File: src/rtl/output_rr_mux.sv
// Round-robin burst multiplexer: NUM_CH sample streams -> one registered valid/ready stream.
// Define OUT_MUX_TLAST_EN to add the data_out_last frame-end marker.
module output_rr_mux #(
    parameter int unsigned NUM_CH    = 4,
    parameter int unsigned DATA_W    = 16,
    parameter int unsigned BURST_LEN = 4,
    parameter int unsigned FRAME_LEN = 256
) (
    input  logic                        aclk,
    input  logic                        aresetn,
    input  logic                        start,
    input  logic [NUM_CH*DATA_W-1:0]    ch_data,
    input  logic [NUM_CH-1:0]           ch_valid,
    output logic [NUM_CH-1:0]           ch_ready,
    output logic [DATA_W-1:0]           data_out,
    output logic                        data_out_valid,
`ifdef OUT_MUX_TLAST_EN
    output logic                        data_out_last,
`endif
    input  logic                        data_out_ready,
    output logic [$clog2(NUM_CH)-1:0]   grant_ch,
    output logic                        busy,
    output logic                        frame_done
);

    localparam int unsigned GW = $clog2(NUM_CH);
    localparam int unsigned BW = (BURST_LEN > 1) ? $clog2(BURST_LEN) : 1;
    localparam int unsigned WW = (FRAME_LEN > 1) ? $clog2(FRAME_LEN) : 1;
    localparam logic [BW-1:0] BurstLast = BW'(BURST_LEN - 1);
    localparam logic [WW-1:0] WordLast  = WW'(FRAME_LEN - 1);
    localparam logic [GW-1:0] ChLast    = GW'(NUM_CH - 1);

    typedef enum logic [1:0] {StIdle, StArb, StXfer, StDrain} state_e;

    state_e              state_q, state_d;
    logic [GW-1:0]       grant_q, grant_d;
    logic [GW-1:0]       last_q, last_d;
    logic [BW-1:0]       burst_q, burst_d;
    logic [WW-1:0]       word_q, word_d;
    logic [DATA_W-1:0]   dout_q, dout_d;
    logic                dvld_q, dvld_d;
    logic                dlast_q, dlast_d;

    logic                pick_found;
    logic [GW-1:0]       pick_ch;
    logic [GW-1:0]       cand;
    logic                out_free;
    logic                accept;
    logic [DATA_W-1:0]   sel_data;

    // First valid channel strictly after the last grant, wrapping.
    always_comb begin
        pick_found = 1'b0;
        pick_ch    = last_q;
        cand       = '0;
        for (int unsigned i = 1; i <= NUM_CH; i++) begin
            cand = GW'((int'(last_q) + i) % NUM_CH);
            if (!pick_found && ch_valid[cand]) begin
                pick_found = 1'b1;
                pick_ch    = cand;
            end
        end
    end

    assign out_free = !dvld_q || data_out_ready;
    assign sel_data = ch_data[DATA_W*int'(grant_q) +: DATA_W];

    always_comb begin
        ch_ready = '0;
        if (state_q == StXfer && out_free) begin
            ch_ready[grant_q] = 1'b1;
        end
    end

    assign accept = ch_valid[grant_q] && ch_ready[grant_q];

    always_comb begin
        state_d    = state_q;
        grant_d    = grant_q;
        last_d     = last_q;
        burst_d    = burst_q;
        word_d     = word_q;
        dout_d     = dout_q;
        dvld_d     = dvld_q;
        dlast_d    = dlast_q;
        frame_done = 1'b0;

        if (accept) begin
            dout_d  = sel_data;
            dvld_d  = 1'b1;
            dlast_d = (word_q == WordLast);
        end else if (data_out_ready) begin
            dvld_d = 1'b0;
        end

        unique case (state_q)
            StIdle: begin
                if (start) state_d = StArb;
            end
            StArb: begin
                if (pick_found) begin
                    grant_d = pick_ch;
                    last_d  = pick_ch;
                    state_d = StXfer;
                end
            end
            StXfer: begin
                if (accept) begin
                    if (burst_q == BurstLast) begin
                        burst_d = '0;
                        if (word_q == WordLast) begin
                            state_d = StDrain;
                        end else begin
                            word_d  = word_q + 1'b1;
                            state_d = StArb;
                        end
                    end else begin
                        burst_d = burst_q + 1'b1;
                        word_d  = word_q + 1'b1;
                    end
                end
            end
            StDrain: begin
                if (out_free) begin
                    frame_done = 1'b1;
                    word_d     = '0;
                    state_d    = StIdle;
                end
            end
            default: state_d = StIdle;
        endcase
    end

    always_ff @(posedge aclk or negedge aresetn) begin
        if (!aresetn) begin
            state_q <= StIdle;
            grant_q <= '0;
            last_q  <= ChLast;
            burst_q <= '0;
            word_q  <= '0;
            dout_q  <= '0;
            dvld_q  <= 1'b0;
            dlast_q <= 1'b0;
        end else begin
            state_q <= state_d;
            grant_q <= grant_d;
            last_q  <= last_d;
            burst_q <= burst_d;
            word_q  <= word_d;
            dout_q  <= dout_d;
            dvld_q  <= dvld_d;
            dlast_q <= dlast_d;
        end
    end

    assign data_out       = dout_q;
    assign data_out_valid = dvld_q;
    assign grant_ch       = grant_q;
    assign busy           = (state_q != StIdle);
`ifdef OUT_MUX_TLAST_EN
    assign data_out_last  = dlast_q;
`else
    logic unused_dlast;
    assign unused_dlast = dlast_q;
`endif

endmodule

File: config.mk
export PLATFORM = asap7
export DESIGN_NAME = output_rr_mux
export DESIGN_NICKNAME = d
export VERILOG_FILES = /design/src/rtl/output_rr_mux.sv
export SDC_FILE = /design/constraint.sdc
export NUM_CORES = 1
export LEC_CHECK = 0
export BUFFER_PORTS_ARGS = -buffer_cell BUFx3_ASAP7_75t_R
export CORE_MARGIN = 1
export CORE_UTILIZATION = 50
export CORNER = BC
export CTS_BUF_LIST = BUFx4_ASAP7_75t_R BUFx8_ASAP7_75t_R BUFx16f_ASAP7_75t_R
export DETAILED_ROUTE_END_ITERATION = 16
export PLACE_DENSITY = 0.79
export SYNTH_ARGS = -nofsm -noshare
export SYNTH_HDL_FRONTEND = slang
export SYNTH_SLANG_ARGS = --single-unit
File: constraint.sdc
# times in ps, capacitances in fF
create_clock -name aclk -period 250 [get_ports aclk]
set_input_delay 25 -clock aclk [delete_from_list [all_inputs] [get_ports aclk]]
set_output_delay 25 -clock aclk [all_outputs]
set_load 0.5 [all_outputs]
==> metrics.cfg, run 1 <==
[clocking]
worstSkewPairLatency_ps=41
cts_buffers=5
postCtsSetupBuffers=0
clock-sinks=33
htreeDepth=2
cts.path.max_buffers=2
cts_root_buffer=BUFx4
clk_pin_slew_ps=15
cts_tree=built

[timing]
holdWs_ps=7.680
relSlewSlack=0.6270
fin_ws_ps=25.17
setup_viol=0
tightest_slew_ps=119.4
period_needed_ps=224.8
hold_viol=0
min_period_over_period=0.8993
maxSlewViolCount=0
clock_skew_ps=2.437
max_freq_mhz=4448
setup_tns_ps=0
rsz0062_at_grt=false

[power]
leakage_nw=25.71
power_density_nw_per_um2=31130
vdd_drop_max_v=0.008909

[synth]
synth_area_leaders=DFFASRHQNx1 (34%), OA211x2 (12%), NAND2x1 (9.4%), INVx1 (8.2%), OR3x1 (6.8%)
synth_xor_area_frac=0.01724
synthCells=313
synth_comb_area_leader=compound AO/OA/AOI/OAI gates
yosys.area.top_type=DFFASRHQNx1
synth_seq_cells=33
yosysUniqueCellTypes=31
synthArstFlopShare=1.000
synth_adder_area_share=0
synthSimpleGateAreaFrac=0.2433
ys_seq_area_frac=0.3362
synth-compound-area-share=0.2708
ys.flop_type=DFFASRHQNx1
yosysTopAreaCellShare=0.3362
synth_warnings=1
syn_area_per_cell_um2=0.1189
synth_area_um2=37.21

[die]
fp-row-count=31
dieArea_um2=112.9
start_util=0.5177
die_y_um=10.63
io_pins=97
dieWidth_um=10.63
core_um2=71.86

[drt]
ant_nets=0
drt_iter0_drc=68
vias=3176
finalWirelength_um=843
routed_via_density=6.352
route.detailed.drc=0
firstDrtPassIters=4
wl_per_cell_um=1.686

[cells_and_area]
multi_input_area_um2=19.77
seq_area_um2=12.51
nets=509
layout_common_cells=BUFx3 (103), INVx1 (70), NAND2x1 (40)
design_area_um2=48.83
antenna_cells=0
drive_gt1_frac=0.3927
area_delta_synth_final_pct=31.23
final_common_cell=BUFx3
utilization=0.6794
fillCellCount=458

[critical_path]
crit_type=register to register
startpoint=grant_ch[0]$_DFFE_PN0P_
ff2ff_path_depth=6
critPathCaptureType=register
required_ps=277
worstPathArrival_ps=252
r2r_slack_ps=25
worstPathMaxFanout=20
start_kind=register
reg2reg_from=grant_ch[0]$_DFFE_PN0P_

[placement]
place_congestion=0.5832
numPortBuffers=96
dpl-instance-area_um2=47.87
pre_cts_slack_ps=28.82
place_hpwl_um=658.7

[worst_hold_path]
min_from=data_out_ready
holdCritPathClass=input pin to register
min_path_cells=4

[grt]
grt_pass1_vias=3094
grt_first_pass_wirelength_um=1368
grt_max_degree=65
grt_overflow=0
grt_usage=0.09479

[status]
status=finished clean

[flow_run]
maxCapViolations=0

[metrics by stage]
step / power [W] / std cells
2_1_floorplan: 0.001177 / 345
3_3_place_gp: 0.001366 / 490
3_5_place_dp: 0.001383 / 490
4_1_cts: 0.001522 / 499
5_1_grt: 0.001576 / 500
6_report: 0.001520 / 500
[metal layers]
metal  wire [um]  GRT usage
M2           284     0.1969
M3           405     0.1883
M4            91    0.03483
M5            61    0.04417
M6             0          0
M7             0          0
[cells by family after synthesis]
family | count (synthesis)
compound gates | 84
xor+xnor | 4
buf+inv | 93
flops | 33
other cells | 1
simple gates | 98
[path summary, 6_finish.rpt]
kind / endpoint
max: data_out[2]$_DFFE_PN0P_
min: data_out_valid$_DFFE_PN0P_
max reg2reg: data_out[2]$_DFFE_PN0P_
min reg2reg: data_out[14]$_DFFE_PN0P_
max in group asynchronous: last_q[0]$_DFFE_PN1P_
min in group asynchronous: data_out[2]$_DFFE_PN0P_
[registers in the layout, summed over array words and instances (netlist names)]
name,cells
burst_q,2
data_out,16
data_out_valid,1
grant_ch,2
last_q,2
state_q,2
word_q,8
[repair_timing]
item / 4_1_cts / 5_1_grt
resized for setup: 0 / 0
hold endpoints to repair: 31 / 1
hold buffers: 1 / 1
[where the power goes]
| group | total (W) | switching, W | internal (W) | leakage (nW) |
|---|---|---|---|---|
| clock | 0.000141 | 0.0000649 | 0.0000760 | 0.609 |
| combinational | 0.000946 | 0.000458 | 0.000488 | 21.3 |
| sequential | 0.000433 | 0.0000980 | 0.000335 | 3.79 |
[final cells by class]
| cell class | count | area share |
|---|---|---|
| multi-input combinational | 186 | 0.4049 |
| clock buffer | 8 | 0.01672 |
| inverter | 72 | 0.06509 |
| sequential | 33 | 0.2562 |
| tap | 62 | 0.03703 |
| tie | 33 | 0.02956 |
| timing repair buffer | 106 | 0.1905 |
[cells in the mapped netlist, drive strengths merged (3+ instances only)]
| library cell | count |
|---|---|
| AND2 | 6 |
| AND3 | 4 |
| AND4 | 6 |
| AO21 | 5 |
| AOI21 | 6 |
| BUF | 21 |
| DFFASRHQN | 33 |
| INV | 72 |
| NAND2 | 40 |
| NOR2 | 3 |
| OA211 | 39 |
| OAI21 | 21 |
| OAI22 | 4 |
| OR2 | 4 |
| OR3 | 29 |
| OR4 | 4 |
| XNOR2 | 3 |
[critical path: stages (launching register included)]
cell,delay (ps)
DFFASRHQNx1,69
NAND2x1,22
OA211x2,22
OR4x1,13
BUFx3,27
INVx2,36
OAI21x1,16
Power figures use the tool's default switching activity.
==> run 2: changes to the inputs <==
--- a/config.mk
+++ b/config.mk
@@ -5,13 +5,14 @@
 export SDC_FILE = /design/constraint.sdc
 export NUM_CORES = 1
 export LEC_CHECK = 0
+export ABC_AREA = 1
 export BUFFER_PORTS_ARGS = -buffer_cell BUFx3_ASAP7_75t_R
 export CORE_MARGIN = 1
-export CORE_UTILIZATION = 50
+export CORE_UTILIZATION = 40
 export CORNER = BC
 export CTS_BUF_LIST = BUFx4_ASAP7_75t_R BUFx8_ASAP7_75t_R BUFx16f_ASAP7_75t_R
 export DETAILED_ROUTE_END_ITERATION = 16
-export PLACE_DENSITY = 0.79
+export PLACE_DENSITY = 0.66
 export SYNTH_ARGS = -nofsm -noshare
 export SYNTH_HDL_FRONTEND = slang
 export SYNTH_SLANG_ARGS = --single-unit
==> run 2 against run 1 <==
Compared with the run above:
- the run now ends with hold timing unresolved
- fmax decreased by 7.2%
- non-clock buffer count rose by 29
- synthesized cell count decreased by 7.0%
- register-to-register slack improved by 13 ps
- first-iteration DRC count fell by 26%
- synthesized area is 8.7% higher
- die area up 29%
- via count is 0.13% higher
- sequential share of layout area decreased by 2.6 points
- core utilization shrank 12 points
- critical path type is now register to output port
- largest power group unchanged
==> metrics.cfg, run 2 <==
[synth]
yosys.area.top_type=DFFASRHQNx1
synth_area_leaders=DFFASRHQNx1 (31%), OAI21x1 (13%), NAND2x1 (8.2%), AOI221x1 (8.1%), NAND2x2 (5.8%)
synth-compound-area-share=0.3255
yosysUniqueCellTypes=34
synthSimpleGateAreaFrac=0.2451
ys_seq_area_frac=0.3093
synth_seq_cells=33
synth_warnings=1
synth_area_um2=40.45
synth_most_common_cell=OAI21x1
synth_comb_area_leader=compound AO/OA/AOI/OAI gates
ys.flop_type=DFFASRHQNx1
synth_common_cells=OAI21x1 (45), NAND2x1 (38), DFFASRHQNx1 (33)
synthCells=291
synth_xor_area_frac=0.02019
synth_adder_area_share=0
syn_area_per_cell_um2=0.1390
yosysTopAreaCellShare=0.3093
synthArstFlopShare=1.000

[critical_path]
crit_type=register to output port
worstPathArrival_ps=217
required_ps=225
start_kind=register
worstPathMaxFanout=17
critPathCaptureType=output port

[cells_and_area]
largest_reg_flops=16
seq_area_um2=12.51
design_area_um2=54.35
multi_input_area_um2=23.90
drive_gt1_frac=0.4226
antenna_cells=0
fillCellCount=550
area_delta_synth_final_pct=34.39
layout_common_cells=BUFx3 (101), OAI21x1 (45), NAND2x1 (38)
nets=523
utilization=0.5598
final_common_cell=BUFx3

[clocking]
ctsResizeCount=0
worstSkewPairLatency_ps=41
clock-sinks=33
cts.path.max_buffers=2
htreeDepth=2
cts_buffers=5
postCtsHoldBufs=33
clk_pin_slew_ps=16
postCtsSetupBuffers=0
cts_tree=built
cts_root_buffer=BUFx4

[timing]
max_freq_mhz=4128
relSlewSlack=0.6785
clock_skew_ps=2.227
holdWs_ps=-0.08530
setup_tns_ps=0
period_needed_ps=242.3
fin_ws_ps=7.749
setup_viol=0
rsz0062_at_grt=false
min_period_over_period=0.9690
hold_viol=1
maxSlewViolCount=0
tightest_slew_ps=102.9

[drt]
wl_per_cell_um=1.704
vias=3180
m4_length_um=69
finalWirelength_um=893
route.detailed.drc=0
ant_nets=0
drt-m2-wl_um=327
drt_iter0_drc=50
wl_m3_um=418
firstDrtPassIters=3
routed_via_density=6.069

[power]
power_frac_seq=0.223
pwr-share-comb=0.684
p_int_w=0.0008372
power_density_nw_per_um2=29650
vdd_drop_max_v=0.006540
p_sw_frac=0.4805
leakage_nw=28.39
clkPwrFrac=0.092
switching_power_w=0.0007745

[placement]
numPortBuffers=96
place_congestion=0.5215
place_hpwl_um=699.3
pre_cts_slack_ps=46.52
dpl-instance-area_um2=51.09

[status]
violations=hold timing
status=finished, violations left

[grt]
grt_pass1_vias=3183
grt_first_pass_wirelength_um=1471
grt_max_degree=34
grt_overflow=0
grt_usage=0.07758

[die]
start_util=0.4165
dieWidth_um=12.06
io_pins=97
dieArea_um2=145.3
fp-row-count=36
core_um2=97.10
die_y_um=12.06

[worst_hold_path]
holdCritPathClass=input pin to async pin

[flow_run]
maxCapViolations=0

## run 2: final cells by class
cell class	count	share of cell area
clock buffers	7	0.01448
clock inverters	1	0.001341
inverters	42	0.03970
multi-input cells	201	0.4396
flip-flops and latches	33	0.2301
well taps	72	0.03863
tie cells	33	0.02656
repair buffers	135	0.2095
## run 2: per-stage QoR
stage          total power (W)  instances  hold WS (ps)
6_report              0.001612        524      -0.08530
2_1_floorplan         0.001242        323       -0.7917
5_1_grt               0.001686        524        0.4834
4_1_cts               0.001622        524         3.718
3_5_place_dp          0.001398        483         36.99
3_3_place_gp          0.001390        483         37.00
## run 2: path summary, 6_finish.rpt
check                                              start                        to  slack, ps  cells after the start
worst max-delay path             grant_ch[0]$_DFFE_PN0P_               ch_ready[1]          8                      3
worst min register to register  data_out[12]$_DFFE_PN0P_  data_out[12]$_DFFE_PN0P_         50                      3
worst max register to register   grant_ch[0]$_DFFE_PN0P_   data_out[3]$_DFFE_PN0P_         38                      8
worst min-delay path                             aresetn   data_out[7]$_DFFE_PN0P_      -0.09                      2
min in group aclk                            ch_data[25]   data_out[9]$_DFFE_PN0P_          7                      4
max in group asynchronous                        aresetn     last_q[1]$_DFFE_PN1P_        202                      2
## run 2: layer usage
layer	vias to the layer above	track usage	share of wire
M1	1259	-	-
M2	1659	0.1631	0.37
M3	187	0.1515	0.47
M4	75	0.02226	0.077
M5	0	0.04405	0.087
M6	0	0	0
M7	-	0	0
## run 2: power groups by stage
| stage | logic (W) | registers, W | clock network (W) |
|---|---|---|---|
| finish | 0.00110 | 0.000360 | 0.000148 |
| global route | 0.00116 | 0.000366 | 0.000157 |
| CTS | 0.00111 | 0.000361 | 0.000151 |
| detailed placement | 0.00103 | 0.000366 | 0 |
| global placement | 0.00103 | 0.000364 | 0 |
| floorplan | 0.000905 | 0.000336 | 0 |
## run 2: worst max-delay path, stage by stage (launching register included)
cell and delay [ps]:
DFFASRHQNx1 69, NOR2x1 61, AND2x2 31, BUFx3 13
## run 2: cell families after synthesis
| kind of cell | count (synthesis) |
|---|---|
| and+or+nand+nor | 95 |
| DFF | 33 |
| buffers and inverters | 56 |
| other | 1 |
| xor gates and xnor gates | 5 |
| AOI/OAI and AO/OA | 101 |
==> run 3: changes to the inputs <==
--- a/config.mk
+++ b/config.mk
@@ -13,6 +13,7 @@
 export CTS_BUF_LIST = BUFx4_ASAP7_75t_R BUFx8_ASAP7_75t_R BUFx16f_ASAP7_75t_R
 export DETAILED_ROUTE_END_ITERATION = 16
 export PLACE_DENSITY = 0.66
+export RECOVER_POWER = 25
 export SYNTH_ARGS = -nofsm -noshare
 export SYNTH_HDL_FRONTEND = slang
 export SYNTH_SLANG_ARGS = --single-unit
==> run 3 against run 2 <==
Compared with the run above:
- worst hold slack improved by 7.3 ps
- the flow now finishes without violations
- fmax did not move
- critical endpoint unchanged
- routed wire length unchanged
==> metrics.cfg, run 3 (same netlist as run 2, synthesis figures left out) <==
[grt]
grt_first_pass_wirelength_um=1471
grt_max_degree=34
grt_overflow=0
grt_usage=0.07758
grt_pass1_vias=3183

[clocking]
clock-sinks=33
cts.path.max_buffers=2
cts_tree=built
cts_root_buffer=BUFx4
htreeDepth=2
clk_pin_slew_ps=17
worstSkewPairLatency_ps=41
cts_buffers=5

[critical_path]
r2r_slack_ps=38
crit_type=register to output port
worstPathMaxFanout=17
slowest_delay_ps=69
start_kind=register
required_ps=225
critPathCaptureType=output port
worstPathArrival_ps=217
slowest_stage=DFFASRHQNx1
crit_chain=NOR2x1 > AND2x2 > BUFx3

[timing]
setup_viol=0
holdWs_ps=7.168
clock_skew_ps=2.227
max_freq_mhz=4128
setup_tns_ps=0
maxSlewViolCount=0
period_needed_ps=242.3
rsz0062_at_grt=false
hold_viol=0
tightest_slew_ps=120.1
min_period_over_period=0.9690
relSlewSlack=0.6246

[status]
status=finished clean

[power]
clkPwrFrac=0.092
vdd_drop_max_v=0.006539
pwr-share-comb=0.684
power_frac_seq=0.224
switching_power_w=0.0007745
power_density_nw_per_um2=29660
p_int_w=0.0008372
leakage_nw=28.36
p_sw_frac=0.4806

[drt]
routed_via_density=6.069
wl_per_cell_um=1.704
route.detailed.drc=0
finalWirelength_um=893
ant_nets=0
drt_iter0_drc=50
vias=3180
firstDrtPassIters=3

[cells_and_area]
drive_gt1_frac=0.4226
layout_common_cells=BUFx3 (100), OAI21x1 (45), NAND2x1 (38)
final_common_cell=BUFx3
nets=523
fillCellCount=548
largest_reg_flops=16
multi_input_area_um2=23.90
seq_area_um2=12.51
antenna_cells=0
area_delta_synth_final_pct=34.35

[placement]
place_hpwl_um=699.3
place_congestion=0.5215
numPortBuffers=96

[die]
io_pins=97
die_y_um=12.06
fp-row-count=36
dieWidth_um=12.06
dieArea_um2=145.3
core_um2=97.10
start_util=0.4165

[flow_run]
maxCapViolations=0

[worst_hold_path]
holdCritPathClass=input pin to register

-- run 3: final cells by class --
cell class	count	share of cell area
Clock buffer	7	0.01449
Clock inverter	1	0.001342
Inverter	42	0.03971
Multi-Input combinational cell	201	0.4398
Sequential cell	33	0.2302
Tap cell	72	0.03864
Tie cell	33	0.02656
Timing Repair Buffer	135	0.2093
-- run 3: power groups by stage --
stage	clock (W)	sequential, W	combinational [W]
after floorplan	0	0.000336	0.000905
after global placement	0	0.000364	0.00103
after detailed placement	0	0.000366	0.00103
after CTS	0.000151	0.000361	0.00111
after global routing	0.000157	0.000366	0.00116
final	0.000148	0.000360	0.00110
-- run 3: per-layer routing --
| metal | vias up | track usage | routed length (um) |
|---|---|---|---|
| M7 | - | 0 | 0 |
| M3 | 187 | 0.1515 | 418 |
| M2 | 1659 | 0.1631 | 327 |
| M6 | 0 | 0 | 0 |
| M5 | 0 | 0.04405 | 78 |
| M4 | 75 | 0.02226 | 69 |
| M1 | 1259 | - | - |
-- run 3: repair_timing --
action,4_1_cts,5_1_grt
endpoints found under the hold margin,47,0
resized for setup,0,0
hold buffers,33,0
setup buffers,0,0
-- run 3: critical path, delay by kind of cell, from the launching register on --
| family | cells | cell delay [ps] |
|---|---|---|
| flip-flops | 1 | 69 |
| AND/OR/NAND/NOR | 2 | 92 |
| buffers and inverters | 1 | 13 |
-- run 3: final timing paths --
kind | end | cells after the start | from
setup / recovery | ch_ready[1] | 3 | grant_ch[0]$_DFFE_PN0P_
hold / removal | data_out[9]$_DFFE_PN0P_ | 4 | ch_data[25]
setup reg to reg | data_out[3]$_DFFE_PN0P_ | 8 | grant_ch[0]$_DFFE_PN0P_
hold reg to reg | data_out[12]$_DFFE_PN0P_ | 3 | data_out[12]$_DFFE_PN0P_
max in group asynchronous | last_q[1]$_DFFE_PN1P_ | 2 | aresetn
min in group asynchronous | data_out[7]$_DFFE_PN0P_ | 2 | aresetn
-- run 3: per-stage QoR --
| step | cell area [um2] | instances | total power, W | utilization | setup slack (ps) |
|---|---|---|---|---|---|
| 3_5_place_dp | 51.09 | 483 | 0.001398 | 0.5261 | 46.52 |
| 6_report | 54.34 | 524 | 0.001612 | 0.5596 | 7.749 |
| 2_1_floorplan | 41.84 | 323 | 0.001242 | - | 67.05 |
| 4_1_cts | 54.35 | 524 | 0.001622 | 0.5598 | 8.228 |
| 5_1_grt | 54.34 | 524 | 0.001686 | 0.5596 | 0.1339 |
| 3_3_place_gp | 51.09 | 483 | 0.001390 | 0.5261 | 48.19 |
